**config.mk**
```make
export PLATFORM = asap7
export DESIGN_NAME = alu_operand_stage_flat
export DESIGN_NICKNAME = d
export VERILOG_FILES = /design/src/rtl/mips_pkg.sv /design/src/rtl/alu_operand_stage_if.sv /design/src/rtl/regfile_2r1w.sv /design/src/rtl/alu_operand_stage.sv /design/src/flat_wrapper.sv
export SDC_FILE = /design/constraint.sdc
export NUM_CORES = 2
export LEC_CHECK = 0
export ABC_AREA = 1
export BUFFER_PORTS_ARGS = -buffer_cell BUFx2_ASAP7_75t_R
export CORE_MARGIN = 1
export CORE_UTILIZATION = 29
export CORNER = TC
export DETAILED_ROUTE_END_ITERATION = 10
export PLACE_DENSITY = 0.48
export SYNTH_ARGS = -nofsm -noshare
export SYNTH_HDL_FRONTEND = slang
export SYNTH_SLANG_ARGS = --single-unit
```
**constraint.sdc**
```tcl
# times in ps, capacitances in fF
create_clock -name clk -period 701 [get_ports clk]
set_input_delay 175.25 -clock clk [delete_from_list [all_inputs] [get_ports clk]]
set_output_delay 175.25 -clock clk [all_outputs]
set_load 3 [all_outputs]
```
**src/rtl/mips_pkg.sv**
```systemverilog
// Shared MIPS datapath definitions.
//  DATA_W / ADDR_W / OP_W : default datapath, register-address and ALU-op widths
//  alu_op_e               : ALU operation encodings
//  REG_ZERO               : hardwired-zero register address
package mips_pkg;
  localparam int DATA_W = 32;
  localparam int ADDR_W = 5;
  localparam int OP_W   = 3;

  typedef enum logic [OP_W-1:0] {
    ALU_AND = 3'd0,
    ALU_OR  = 3'd1,
    ALU_ADD = 3'd2,
    ALU_SUB = 3'd3,
    ALU_SLT = 3'd4
  } alu_op_e;

  localparam logic [ADDR_W-1:0] REG_ZERO = '0;
endpackage

```
**src/rtl/alu_operand_stage_if.sv**
```systemverilog
// Bus between decode/writeback and the operand stage, and from the stage to the ALU.
//  issue side : in_valid/in_ready, rs_addr, rt_addr, imm16, use_imm, imm_zext, op_in
//  write port : wr_en, wr_addr, wr_data
//  ALU side   : out_valid/out_ready, alu_a, alu_b, alu_op, rt_data
//  master = decode/ALU environment, slave = alu_operand_stage
interface alu_operand_stage_if #(
  parameter int DATA_W = mips_pkg::DATA_W,
  parameter int ADDR_W = mips_pkg::ADDR_W,
  parameter int OP_W   = mips_pkg::OP_W
);
  logic              in_valid;
  logic              in_ready;
  logic [ADDR_W-1:0] rs_addr;
  logic [ADDR_W-1:0] rt_addr;
  logic [15:0]       imm16;
  logic              use_imm;
  logic              imm_zext;
  logic [OP_W-1:0]   op_in;
  logic              wr_en;
  logic [ADDR_W-1:0] wr_addr;
  logic [DATA_W-1:0] wr_data;
  logic              out_valid;
  logic              out_ready;
  logic [DATA_W-1:0] alu_a;
  logic [DATA_W-1:0] alu_b;
  logic [OP_W-1:0]   alu_op;
  logic [DATA_W-1:0] rt_data;

  modport master (
    output in_valid, rs_addr, rt_addr, imm16, use_imm, imm_zext, op_in,
           wr_en, wr_addr, wr_data, out_ready,
    input  in_ready, out_valid, alu_a, alu_b, alu_op, rt_data
  );

  modport slave (
    input  in_valid, rs_addr, rt_addr, imm16, use_imm, imm_zext, op_in,
           wr_en, wr_addr, wr_data, out_ready,
    output in_ready, out_valid, alu_a, alu_b, alu_op, rt_data
  );
endinterface

```
**src/rtl/regfile_2r1w.sv**
```systemverilog
// MIPS register file: two async read ports, one sync write port, $0 hardwired to 0.
//  clk, rst                    : clock, synchronous active-high reset (clears all regs)
//  wr_en_i/wr_addr_i/wr_data_i : write port (writes to $0 dropped)
//  ra_addr_i -> ra_data_o      : read port A
//  rb_addr_i -> rb_data_o      : read port B
// Build option REGFILE_BYPASS_EN: a read of the register being written this cycle
// returns wr_data_i (write-before-read); otherwise the old value is returned.
module regfile_2r1w import mips_pkg::*; #(
  parameter int DATA_W = mips_pkg::DATA_W,
  parameter int ADDR_W = mips_pkg::ADDR_W
) (
  input  logic              clk,
  input  logic              rst,
  input  logic              wr_en_i,
  input  logic [ADDR_W-1:0] wr_addr_i,
  input  logic [DATA_W-1:0] wr_data_i,
  input  logic [ADDR_W-1:0] ra_addr_i,
  output logic [DATA_W-1:0] ra_data_o,
  input  logic [ADDR_W-1:0] rb_addr_i,
  output logic [DATA_W-1:0] rb_data_o
);
  localparam int NREG = 2**ADDR_W;

  logic [DATA_W-1:0] regs_q [NREG];

  always_ff @(posedge clk) begin
    if (rst) begin
      for (int i = 0; i < NREG; i++) regs_q[i] <= '0;
    end else if (wr_en_i && wr_addr_i != ADDR_W'(REG_ZERO)) begin
      regs_q[wr_addr_i] <= wr_data_i;
    end
  end

  function automatic logic [DATA_W-1:0] rd(input logic [ADDR_W-1:0] a);
    if (a == ADDR_W'(REG_ZERO)) return '0;
`ifdef REGFILE_BYPASS_EN
    // No forwarding during reset: that write never lands.
    if (wr_en_i && !rst && wr_addr_i == a) return wr_data_i;
`endif
    return regs_q[a];
  endfunction

  assign ra_data_o = rd(ra_addr_i);
  assign rb_data_o = rd(rb_addr_i);
endmodule

```
**src/rtl/alu_operand_stage.sv**
```systemverilog
// Operand-fetch stage ahead of the ALU. Reads rs/rt from the register file, builds
// operand B (R[rt] or sign/zero-extended imm16) and registers {A, B, op, R[rt]} in a
// one-entry valid/ready buffer.
//  clk, rst : clock, synchronous active-high reset
//  bus      : alu_operand_stage_if.slave (issue, writeback port, ALU output)
// Build option REGFILE_BYPASS_EN: same-cycle write data forwarded to rs/rt reads.
module alu_operand_stage import mips_pkg::*; #(
  parameter int DATA_W = mips_pkg::DATA_W,
  parameter int ADDR_W = mips_pkg::ADDR_W,
  parameter int OP_W   = mips_pkg::OP_W
) (
  input logic                 clk,
  input logic                 rst,
  alu_operand_stage_if.slave  bus
);
  logic [DATA_W-1:0] rs_val, rt_val, imm_ext, b_sel;
  logic              accept;

  logic              out_valid_q, out_valid_d;
  logic [DATA_W-1:0] a_q, a_d, b_q, b_d, rt_q, rt_d;
  logic [OP_W-1:0]   op_q, op_d;

  regfile_2r1w #(.DATA_W(DATA_W), .ADDR_W(ADDR_W)) u_rf (
    .clk       (clk),
    .rst       (rst),
    .wr_en_i   (bus.wr_en),
    .wr_addr_i (bus.wr_addr),
    .wr_data_i (bus.wr_data),
    .ra_addr_i (bus.rs_addr),
    .ra_data_o (rs_val),
    .rb_addr_i (bus.rt_addr),
    .rb_data_o (rt_val)
  );

  assign imm_ext = bus.imm_zext ? {{(DATA_W-16){1'b0}}, bus.imm16}
                                : {{(DATA_W-16){bus.imm16[15]}}, bus.imm16};
  assign b_sel   = bus.use_imm ? imm_ext : rt_val;

  // Buffer can take a new entry when empty or when its current entry leaves now.
  assign bus.in_ready = !out_valid_q || bus.out_ready;
  assign accept       = bus.in_valid && bus.in_ready;

  always_comb begin
    out_valid_d = out_valid_q;
    a_d         = a_q;
    b_d         = b_q;
    op_d        = op_q;
    rt_d        = rt_q;
    if (accept) begin
      out_valid_d = 1'b1;
      a_d         = rs_val;
      b_d         = b_sel;
      op_d        = bus.op_in;
      rt_d        = rt_val;
    end else if (bus.out_ready) begin
      out_valid_d = 1'b0;
    end
  end

  always_ff @(posedge clk) begin
    if (rst) begin
      out_valid_q <= 1'b0;
      a_q         <= '0;
      b_q         <= '0;
      op_q        <= '0;
      rt_q        <= '0;
    end else begin
      out_valid_q <= out_valid_d;
      a_q         <= a_d;
      b_q         <= b_d;
      op_q        <= op_d;
      rt_q        <= rt_d;
    end
  end

  assign bus.out_valid = out_valid_q;
  assign bus.alu_a     = a_q;
  assign bus.alu_b     = b_q;
  assign bus.alu_op    = op_q;
  assign bus.rt_data   = rt_q;
endmodule

```
**src/flat_wrapper.sv**
```systemverilog
// flat-port wrapper written by rule: the top's interface ports become plain ports
module alu_operand_stage_flat import mips_pkg::*;
#(
  parameter int DATA_W = mips_pkg::DATA_W,
  parameter int ADDR_W = mips_pkg::ADDR_W,
  parameter int OP_W   = mips_pkg::OP_W
)
  (clk, rst, bus_in_valid, bus_rs_addr, bus_rt_addr, bus_imm16, bus_use_imm, bus_imm_zext, bus_op_in, bus_wr_en, bus_wr_addr, bus_wr_data, bus_out_ready, bus_in_ready, bus_out_valid, bus_alu_a, bus_alu_b, bus_alu_op, bus_rt_data);
  alu_operand_stage_if #(.DATA_W(DATA_W), .ADDR_W(ADDR_W), .OP_W(OP_W)) bus_i ();
  input logic clk;
  input logic rst;
  input wire logic [$bits(bus_i.in_valid)-1:0] bus_in_valid;
  input wire logic [$bits(bus_i.rs_addr)-1:0] bus_rs_addr;
  input wire logic [$bits(bus_i.rt_addr)-1:0] bus_rt_addr;
  input wire logic [$bits(bus_i.imm16)-1:0] bus_imm16;
  input wire logic [$bits(bus_i.use_imm)-1:0] bus_use_imm;
  input wire logic [$bits(bus_i.imm_zext)-1:0] bus_imm_zext;
  input wire logic [$bits(bus_i.op_in)-1:0] bus_op_in;
  input wire logic [$bits(bus_i.wr_en)-1:0] bus_wr_en;
  input wire logic [$bits(bus_i.wr_addr)-1:0] bus_wr_addr;
  input wire logic [$bits(bus_i.wr_data)-1:0] bus_wr_data;
  input wire logic [$bits(bus_i.out_ready)-1:0] bus_out_ready;
  output wire logic [$bits(bus_i.in_ready)-1:0] bus_in_ready;
  output wire logic [$bits(bus_i.out_valid)-1:0] bus_out_valid;
  output wire logic [$bits(bus_i.alu_a)-1:0] bus_alu_a;
  output wire logic [$bits(bus_i.alu_b)-1:0] bus_alu_b;
  output wire logic [$bits(bus_i.alu_op)-1:0] bus_alu_op;
  output wire logic [$bits(bus_i.rt_data)-1:0] bus_rt_data;
  assign bus_i.in_valid = bus_in_valid;
  assign bus_i.rs_addr = bus_rs_addr;
  assign bus_i.rt_addr = bus_rt_addr;
  assign bus_i.imm16 = bus_imm16;
  assign bus_i.use_imm = bus_use_imm;
  assign bus_i.imm_zext = bus_imm_zext;
  assign bus_i.op_in = bus_op_in;
  assign bus_i.wr_en = bus_wr_en;
  assign bus_i.wr_addr = bus_wr_addr;
  assign bus_i.wr_data = bus_wr_data;
  assign bus_i.out_ready = bus_out_ready;
  assign bus_in_ready = bus_i.in_ready;
  assign bus_out_valid = bus_i.out_valid;
  assign bus_alu_a = bus_i.alu_a;
  assign bus_alu_b = bus_i.alu_b;
  assign bus_alu_op = bus_i.alu_op;
  assign bus_rt_data = bus_i.rt_data;
  alu_operand_stage #(.DATA_W(DATA_W), .ADDR_W(ADDR_W), .OP_W(OP_W)) u_core (.clk(clk), .rst(rst), .bus(bus_i));
endmodule
```
**asap7_excerpts/config.mk**
```make
# Some lines of asap7/config.mk
# The design's config.mk overrides what is set with ?=.
export DONT_USE_CELLS          = *x1p*_ASAP7* *xp*_ASAP7*
export DONT_USE_CELLS          += SDF* ICG*
export MIN_ROUTING_LAYER       ?= M2
export MIN_CLK_ROUTING_LAYER   ?= M4
export MAX_ROUTING_LAYER       ?= M7
```
**asap7_excerpts/tech.lef**
```lef
# Some lines of asap7/lef/asap7_tech_1x_201209.lef
LAYER M2
  TYPE ROUTING ;
  DIRECTION HORIZONTAL ;
  WIDTH 0.018 ;
  PITCH 0.045 0.036 ;
END M2
LAYER M3
  TYPE ROUTING ;
  DIRECTION VERTICAL ;
  PITCH 0.036 ;
  WIDTH 0.018 ;
END M3
LAYER M4
  TYPE ROUTING ;
  DIRECTION HORIZONTAL ;
  PITCH 0.048 ;
  WIDTH 0.024 ;
END M4
LAYER M5
  TYPE ROUTING ;
  DIRECTION VERTICAL ;
  PITCH 0.048 ;
  WIDTH 0.024 ;
END M5
LAYER M6
  TYPE ROUTING ;
  DIRECTION HORIZONTAL ;
  PITCH 0.064 ;
  WIDTH 0.032 ;
END M6
LAYER M7
  TYPE ROUTING ;
  DIRECTION VERTICAL ;
  PITCH 0.064 ;
  WIDTH 0.032 ;
  TYPE ROUTING ;
  DIRECTION VERTICAL ;
END M7
# Some lines of asap7/lef/asap7sc7p5t_28_R_1x_220121a.lef
SITE asap7sc7p5t
  CLASS CORE ;
  SIZE 0.054 BY 0.270 ;
END asap7sc7p5t
```
**asap7_excerpts/setRC.tcl**
```tcl
# Some lines of asap7/setRC.tcl
# Resistance in kohm and capacitance in fF, per um of wire. Final timing uses extracted values instead.
set_layer_rc -layer M2 -resistance 4.62311E-02 -capacitance 1.84542E-01
set_layer_rc -layer M3 -resistance 3.63251E-02 -capacitance 1.53955E-01
set_layer_rc -layer M4 -resistance 2.03083E-02 -capacitance 1.89434E-01
set_layer_rc -layer M5 -resistance 1.93005E-02 -capacitance 1.71593E-01
set_layer_rc -layer M6 -resistance 1.18619E-02 -capacitance 1.76146E-01
set_layer_rc -layer M7 -resistance 1.25311E-02 -capacitance 1.47030E-01
set_wire_rc -signal -resistance 3.23151E-02 -capacitance 1.73323E-01
set_wire_rc -clock -resistance 5.13971E-02 -capacitance 1.44549E-01
```
**asap7_excerpts/cells.lib**
```liberty
/* Excerpt of the cell library that the flow read, with its values unchanged. Cells: for some kinds
   of gate, the type with the most instances after synthesis. Some cells of the worst setup path
   after synthesis are included. Some of that path's arcs have their delay table, with only the
   index points near the path's slews and loads. Further tables are examples, with their first few
   index points only. All files have the units and conditions of the first. Other cells, attributes
   and tables are omitted. */
/* asap7/lib/NLDM/asap7sc7p5t_AO_RVT_TT_nldm_211120.lib.gz */
library (asap7sc7p5t_AO_RVT_TT_nldm_211120) {
  delay_model : table_lookup;
  capacitive_load_unit (1,ff);
  leakage_power_unit : "1pW";
  time_unit : "1ps";
  voltage_unit : "1V";
  input_threshold_pct_fall : 50;
  input_threshold_pct_rise : 50;
  nom_temperature : 25;
  nom_voltage : 0.7;
  output_threshold_pct_fall : 50;
  output_threshold_pct_rise : 50;
  slew_lower_threshold_pct_fall : 10;
  slew_lower_threshold_pct_rise : 10;
  slew_upper_threshold_pct_fall : 90;
  slew_upper_threshold_pct_rise : 90;
  operating_conditions (PVT_0P7V_25C) {
    process : 1;
    temperature : 25;
    voltage : 0.7;
  }
  power_lut_template (power_template_7x7_x1) {
    variable_1 : input_transition_time;
    variable_2 : total_output_net_capacitance;
  }
  cell (AO32x1_ASAP7_75t_R) {
    area : 0.11664;
    leakage_power () {
      value : 118.948;
    }
    pin (Y) {
      direction : output;
      function : "(A1 * A2 * A3) + (B1 * B2)";
      internal_power () {
        related_pin : "B2";
        when : "(!A1 * !A2 * !A3 * B1)";
        rise_power (power_template_7x7_x1) {
          index_1 ("5, 10");
          index_2 ("0.72, 1.44, 2.88");
          values ( \
            "0.102733, 0.106459, 0.110298", \
            "0.100209, 0.103892, 0.107828" \
          );
        }
      }
    }
    pin (A1) {
      direction : input;
      capacitance : 0.502399;
      rise_capacitance : 0.498511;
      fall_capacitance : 0.502399;
    }
    pin (A2) {
      direction : input;
      capacitance : 0.416872;
      rise_capacitance : 0.416872;
      fall_capacitance : 0.413182;
    }
    pin (A3) {
      direction : input;
      capacitance : 0.465327;
      rise_capacitance : 0.465327;
      fall_capacitance : 0.461051;
    }
    pin (B1) {
      direction : input;
      capacitance : 0.443051;
      rise_capacitance : 0.443051;
      fall_capacitance : 0.443037;
    }
    pin (B2) {
      direction : input;
      capacitance : 0.401133;
      rise_capacitance : 0.401133;
      fall_capacitance : 0.395474;
    }
  }
}
/* asap7/lib/NLDM/asap7sc7p5t_INVBUF_RVT_TT_nldm_220122.lib.gz */
library (asap7sc7p5t_INVBUF_RVT_TT_nldm_211120) {
  lu_table_template (delay_template_7x7_x1) {
    variable_1 : input_net_transition;
    variable_2 : total_output_net_capacitance;
  }
  cell (BUFx2_ASAP7_75t_R) {
    area : 0.0729;
    pin (Y) {
      direction : output;
      function : "A";
      timing () {
        related_pin : "A";
        timing_sense : positive_unate;
        timing_type : combinational;
        cell_rise (delay_template_7x7_x1) {
          index_1 ("20, 40");
          index_2 ("5.76, 11.52");
          values ( \
            "31.5351, 43.0399", \
            "37.1229, 48.6769" \
          );
        }
      }
    }
    pin (A) {
      direction : input;
      capacitance : 0.534279;
      rise_capacitance : 0.534279;
      fall_capacitance : 0.53423;
    }
  }
  cell (INVx1_ASAP7_75t_R) {
    area : 0.04374;
    leakage_power () {
      value : 51.1588;
    }
    pin (Y) {
      direction : output;
      function : "!A";
      timing () {
        related_pin : "A";
        timing_sense : negative_unate;
        timing_type : combinational;
        cell_rise (delay_template_7x7_x1) {
          index_1 ("10, 20, 40");
          index_2 ("1.44, 2.88, 5.76");
          values ( \
            "11.6159, 17.3129, 28.738", \
            "15.2686, 21.1646, 32.4575", \
            "20.6986, 28.2361, 39.9619" \
          );
        }
      }
    }
    pin (A) {
      direction : input;
      capacitance : 0.619928;
      rise_capacitance : 0.619928;
      fall_capacitance : 0.619647;
    }
  }
}
/* asap7/lib/NLDM/asap7sc7p5t_OA_RVT_TT_nldm_211120.lib.gz */
library (asap7sc7p5t_OA_RVT_TT_nldm_211120) {
  cell (OAI21x1_ASAP7_75t_R) {
    area : 0.11664;
    leakage_power () {
      value : 140.085;
    }
    pin (Y) {
      direction : output;
      function : "(!A1 * !A2) + (!B)";
    }
    pin (A1) {
      direction : input;
      capacitance : 1.1124;
      rise_capacitance : 1.1124;
      fall_capacitance : 1.09705;
    }
    pin (A2) {
      direction : input;
      capacitance : 0.952497;
      rise_capacitance : 0.952497;
      fall_capacitance : 0.952422;
    }
    pin (B) {
      direction : input;
      capacitance : 1.25069;
      rise_capacitance : 1.24855;
      fall_capacitance : 1.25069;
    }
  }
}
/* asap7/lib/NLDM/asap7sc7p5t_SEQ_RVT_TT_nldm_220123.lib */
library (asap7sc7p5t_SEQ_RVT_TT_nldm_220123) {
  power_lut_template (passive_power_template_7x1) {
    variable_1 : input_transition_time;
  }
  cell (DFFHQNx1_ASAP7_75t_R) {
    area : 0.2916;
    leakage_power () {
      value : 229.737;
    }
    pin (QN) {
      direction : output;
      function : "IQN";
    }
    pin (CLK) {
      direction : input;
      capacitance : 0.474736;
      rise_capacitance : 0.474467;
      fall_capacitance : 0.474736;
      internal_power () {
        when : "(!D * !QN)";
        fall_power (passive_power_template_7x1) {
          index_1 ("5, 10");
          values ( \
            "0.573837, 0.570405" \
          );
        }
      }
    }
    pin (D) {
      direction : input;
      capacitance : 0.558822;
      rise_capacitance : 0.558822;
      fall_capacitance : 0.555706;
    }
    ff (IQN,IQNN) {
      clocked_on : "CLK";
      next_state : "!D";
    }
  }
}
/* asap7/lib/NLDM/asap7sc7p5t_SIMPLE_RVT_TT_nldm_211120.lib.gz */
library (asap7sc7p5t_SIMPLE_RVT_TT_nldm_211120) {
  lu_table_template (delay_template_7x7_x1) {
    variable_1 : input_net_transition;
    variable_2 : total_output_net_capacitance;
  }
  cell (NOR2x1_ASAP7_75t_R) {
    area : 0.08748;
    pin (Y) {
      direction : output;
      function : "(!A * !B)";
      timing () {
        related_pin : "B";
        timing_sense : negative_unate;
        timing_type : combinational;
        cell_fall (delay_template_7x7_x1) {
          index_1 ("5, 10");
          index_2 ("0.72, 1.44");
          values ( \
            "7.43746, 9.9339", \
            "9.06089, 11.5417" \
          );
        }
      }
    }
    pin (A) {
      direction : input;
      capacitance : 1.00136;
      rise_capacitance : 0.963743;
      fall_capacitance : 1.00136;
    }
    pin (B) {
      direction : input;
      capacitance : 1.01718;
      rise_capacitance : 1.01718;
      fall_capacitance : 1.01471;
    }
  }
}
```
# Word level (Yosys, flattened, before mapping)
# Memory sizes are Yosys's and may differ from the RTL's.
# Index checks and enable logic that the tools add are counted.
# word_totals
ff_bits	100
mem_bits_rw	1024
wordCells	33
mem_count	1
# classes
mux	18
reduce_logical	9
# mem_list
memory	words	width	read_ports	rd_ports_with_merged_regs	wr	line	source
u_core.u_rf.regs_q	32	32	2	0	32	regfile_2r1w.sv:24	logic [DATA_W-1:0] regs_q [NREG];
# op_table
cell	count
2-to-1 mux 32 bit	7
OR reduction 32 bit	1
logical NOT 5 bit	2
2-to-1 mux 1 bit	10
2-to-1 mux 5 bit	1
nonzero test 5 bit	1
logical AND 1 bit	2
nonzero test 2 bit	1
logical NOT 1 bit	1
logical OR 1 bit	1

# Depth between registers and ports, before layout
# logic_depth
ltp_word	7
ltp_mapped	12
mapped_depth_nobuf	10

# Cells and area by module
# A second synthesis with hierarchy kept.
# unflattened
hier_cells	7978
hier_area_um2	977.297
# by_module_without_submodules
mod	n_inst	cells_per_inst	area_per_inst_um2
regfile_2r1w	1	7421	906.439
alu_operand_stage	1	557	70.859

# Worst setup path after synthesis
# No wires, ideal clock.
# synth_path
path_type	input to output
startpoint	in bus_out_ready
endpoint	out bus_in_ready
arrival_ps	236.5
slack_ps	289.3
path_stages	3
n_path_buf	1
path_cell_list	NOR2x1 > INVx1 > BUFx2
# synth_via
elab_chain_len	1
# synth_rtl
item	line	source
from (decl)	flat_wrapper.sv:22	input wire logic [$bits(bus_i.out_ready)-1:0] bus_out_ready;
logical OR 1 bit	alu_operand_stage.sv:40	assign bus.in_ready = !out_valid_q || bus.out_ready;
to (decl)	flat_wrapper.sv:23	output wire logic [$bits(bus_i.in_ready)-1:0] bus_in_ready;
# No other way between the ends.

# Final worst setup path
# layout_path
startpoint	in bus_rs_addr[0]
endpoint	reg u_core.a_q[9] (netlist: u_core.bus.alu_a[9])
# layout_via
elab_chain_len	3
# layout_rtl
item	line	source
from (decl)	flat_wrapper.sv:13	input wire logic [$bits(bus_i.rs_addr)-1:0] bus_rs_addr;
parallel branches: the longest is 2 deep, another holds memory (32 x 32 bit)	n/a	
2-to-1 mux 32 bit *	regfile_2r1w.sv:40	return regs_q[a];
to (signal assigned)	alu_operand_stage.sv:63	a_q <= '0;
to (signal assigned)	alu_operand_stage.sv:69	a_q <= a_d;
to (decl)	alu_operand_stage.sv:20	logic [DATA_W-1:0] a_q, a_d, b_q, b_d, rt_q, rt_d;
# Every way passes the cells marked *.
# A chain may end at the register's enable or synchronous reset.

# Cells and area after synthesis, for the excerpt's cell types
# synth_cell_usage
cell	count	area_um2
INVx1	1106	48.376
DFFHQNx1	1092	318.427
AO32x1	994	115.940
OAI21x1	900	104.976
BUFx2	626	45.635
NOR2x1	191	16.709
other types (25)	2441	256.579
total	7350	906.643

# Worst setup path after synthesis, arc by arc
# No wires, ideal clock.
# synth_launch
path_type	input to output
port_arrival_ps	175.2
# synth_path_arcs
cell	pins	edges	input_slew_ps	load_cap_fF	arc_delay_ps
NOR2x1	B to Y	rise to fall	0.0	1.17	7.4
INVx1	A to Y	fall to rise	17.2	2.13	17.0
BUFx2	A to Y	rise to rise	22.6	8.00	36.8
# synth_capture
arrival_ps	236.5
required_time_ps	525.8
slack_ps	289.3

==> impl_metrics.tcl <==
set metrics [dict create \
    root_buffer "BUFx16f" \
    synthFlopType "DFFHQNx1" \
    post_cts_resized 0 \
    port_buffers 173 \
    grt_max_degree 127 \
    power_density_nw_per_um2 4680 \
    tightest_slew_ps 352 \
    worstReg2RegStart "u_core.bus.out_valid" \
    finish.net_count 7013 \
    layout_commonest_cell "INVx1" \
    post-cts-setup-buffer-count 0 \
    routedWlPerCell_um 4.65 \
    fin_crit_sh_pct 74.5 \
    die_w_um 57.9 \
    grt_pass1_wl_mm 47.6 \
    arrival_ps 596 \
    via_per_inst 10.0 \
    fp.dieH_um 57.9 \
    io_pins 174 \
    ys_async_sr_fraction_pct 0 \
    num_vias 76200 \
    grt.overflow.total 0 \
    core_area_um2 3110 \
    cp-end-kind "register" \
    maxCapViolCount 0 \
    hold_violations 0 \
    dp_hpwl_mm 20.0 \
    cts_buffer_depth 3 \
    path_clk_slew_ps 15 \
    ys_seq_area_share_pct 35.1 \
    rsz0062_at_grt "false" \
    most-common-layout-cells "INVx1, DFFHQNx1, AO32x1, OAI21x1, AOI21x1" \
    numCtsBuffers 66 \
    grtUsageTotal_pct 12.2 \
    die_area_um2 3350 \
    worstSetupStartpoint "bus_rs_addr[0]" \
    leakagePower_nw 798 \
    slew_viol_final 48 \
    cts_hold_buffers 0 \
    worstReg2RegEnd "u_core.bus.alu_b[17]" \
    syn-mean-instance-area_um2 0.123 \
    cp-start-kind "primary input" \
    dp_slack_ps 114 \
    cp_max_fo 69 \
    post_route_cells_drive_above_1_share_pct 16.0 \
    final.setup.tns_ps 0 \
    num_rows 206 \
    wl_mm 35.4 \
    syn_to_final_growth_pct 2.51 \
    vdd_drop_max_mv 2.20 \
    r2r_cells 6 \
    cts_tree "built" \
    place.gp.congestion 0.576 \
    yosys-top-cells-area "DFFHQNx1, AO32x1, OAI21x1" \
    drt-pass1-iter-count 5 \
    fin_ws_ps 179 \
    required_ps 774 \
    failed_checks "max-slew violations" \
    fmax_ghz 1.91 \
    yosysUniqueCellTypes 31 \
    hp-class "reg -> reg" \
    power_mw 4.35 \
    synth_top_cell_by_area "DFFHQNx1" \
    synth_top_area_share_pct 35.1 \
    slew_headroom_pct -9.87 \
    fin_cells 7607 \
    insertion_delay_ps 102 \
    drtAntennaViolNets 0 \
    drc 0 \
    skew_ps 11.7 \
    cts_sinks 1092 \
    synth_nets 7423 \
    r2r_slack_ps 302 \
    drt_iter0_drc 1759 \
    syn_inst 7350 \
    crit_type "in -> reg" \
    ys_warn_count 1 \
    dp_cells 7489 \
    outcome "finished, violations left" \
    min_period_ps 522 \
    antenna_cells 0 \
    fin_hold_ws_ps 65.6 \
    setup_viol 0 \
    grt_pass1_vias 62900 \
    start_util_pct 29.2 \
    cts-htree-levels 3 \
    crit_path_end "u_core.bus.alu_a[9]" \
    min_delay_path_depth 2 \
    synth-seq-cells 1092 \
    synth_area_um2 907 \
]
-- synthesized netlist by cell type (5+ instances only) --
cell / n
AND3x1: 25
INVx4: 5
OA211x2: 18
OAI22x1: 7
BUFx4f: 16
AO32x1: 994
BUFx4: 20
NOR3x1: 12
OA21x2: 546
BUFx6f: 22
BUFx3: 165
OR3x1: 9
NOR2x1: 191
AO21x1: 326
INVx1: 1106
AND2x2: 41
NAND3x1: 12
BUFx2: 626
AOI21x1: 715
BUFx5: 8
INVx2: 5
DFFHQNx1: 1092
NAND2x1: 344
AOI22x1: 115
AOI221x1: 9
AOI211x1: 14
OAI21x1: 900
-- logic make-up (layout without fill, tap and decap cells) --
| group | after synthesis | in the layout | share of synthesized area, % |
|---|---|---|---|
| buffers and inverters | 1973 | 1610 | 12.9 |
| AO/OA/AOI/OAI | 3646 | 3646 | 45.6 |
| AND/OR/NAND/NOR | 639 | 639 | 6.40 |
| flip-flops | 1092 | 1092 | 35.1 |
-- layer usage --
| layer | part of all wire (%) | global-route usage (%) | wire [µm] | vias up |
|---|---|---|---|---|
| M1 | - | - | - | 25200 |
| M5 | 2.4 | 2.06 | 862 | 4 |
| M2 | 37 | 27.7 | 12900 | 44400 |
| M7 | 0.023 | 0.0230 | 8 | - |
| M4 | 12 | 4.22 | 4420 | 525 |
| M3 | 48 | 25.1 | 17200 | 6061 |
| M6 | 0.011 | 0 | 4 | 2 |
-- critical path: stages --
cell and delay [ps]:
BUFx8 29, INVx13 46, BUFx3 88, OA21x2 42
OAI21x1 16, AOI21x1 21, OAI21x1 14, AOI21x1 18
OAI21x1 20, AOI21x1 15
-- per-stage QoR --
step / cell area [µm²] / util [%]
5_1_grt: 929 / 29.9
3_5_place_dp: 893 / 28.8
4_1_cts: 928 / 29.9
6_report: 929 / 29.9
3_3_place_gp: 893 / 28.8
2_1_floorplan: 907 / -
-- flip-flops by register name, summed over array words and instances, names as in the netlist --
signal                cells
u_core.bus.out_valid      1
u_core.bus.alu_op         3
u_core.u_rf.regs_q      992
u_core.bus.alu_a         32
u_core.bus.rt_data       32
u_core.bus.alu_b         32
-- power breakdown --
group	switching [mW]	internal (mW)	total (mW)
registers	0.0138	1.88	1.90
logic	0.480	0.196	0.676
clock network	0.725	1.05	1.77
-- layout make-up --
cell class / instances / area, µm²
multi-input combinational: 4285 / 471
fill: 14200 / 2180
timing repair buffer: 379 / 37.4
sequential: 1092 / 318
clock buffer: 104 / 33.1
inverter: 1116 / 49.6
tap: 620 / 18.1
clock inverter: 11 / 1.74
-- worst min path at each step --
stage | startpoint | end
floorplan | u_core.u_rf.regs_q[12][11] | u_core.u_rf.regs_q[12][11]
global route | u_core.u_rf.regs_q[27][16] | u_core.u_rf.regs_q[27][16]
CTS | u_core.u_rf.regs_q[8][12] | u_core.u_rf.regs_q[8][12]
global placement | u_core.u_rf.regs_q[12][11] | u_core.u_rf.regs_q[12][11]
detailed placement | u_core.u_rf.regs_q[8][12] | u_core.u_rf.regs_q[8][12]
finish | u_core.u_rf.regs_q[8][12] | u_core.u_rf.regs_q[8][12]
Power figures use the tool's default switching activity.
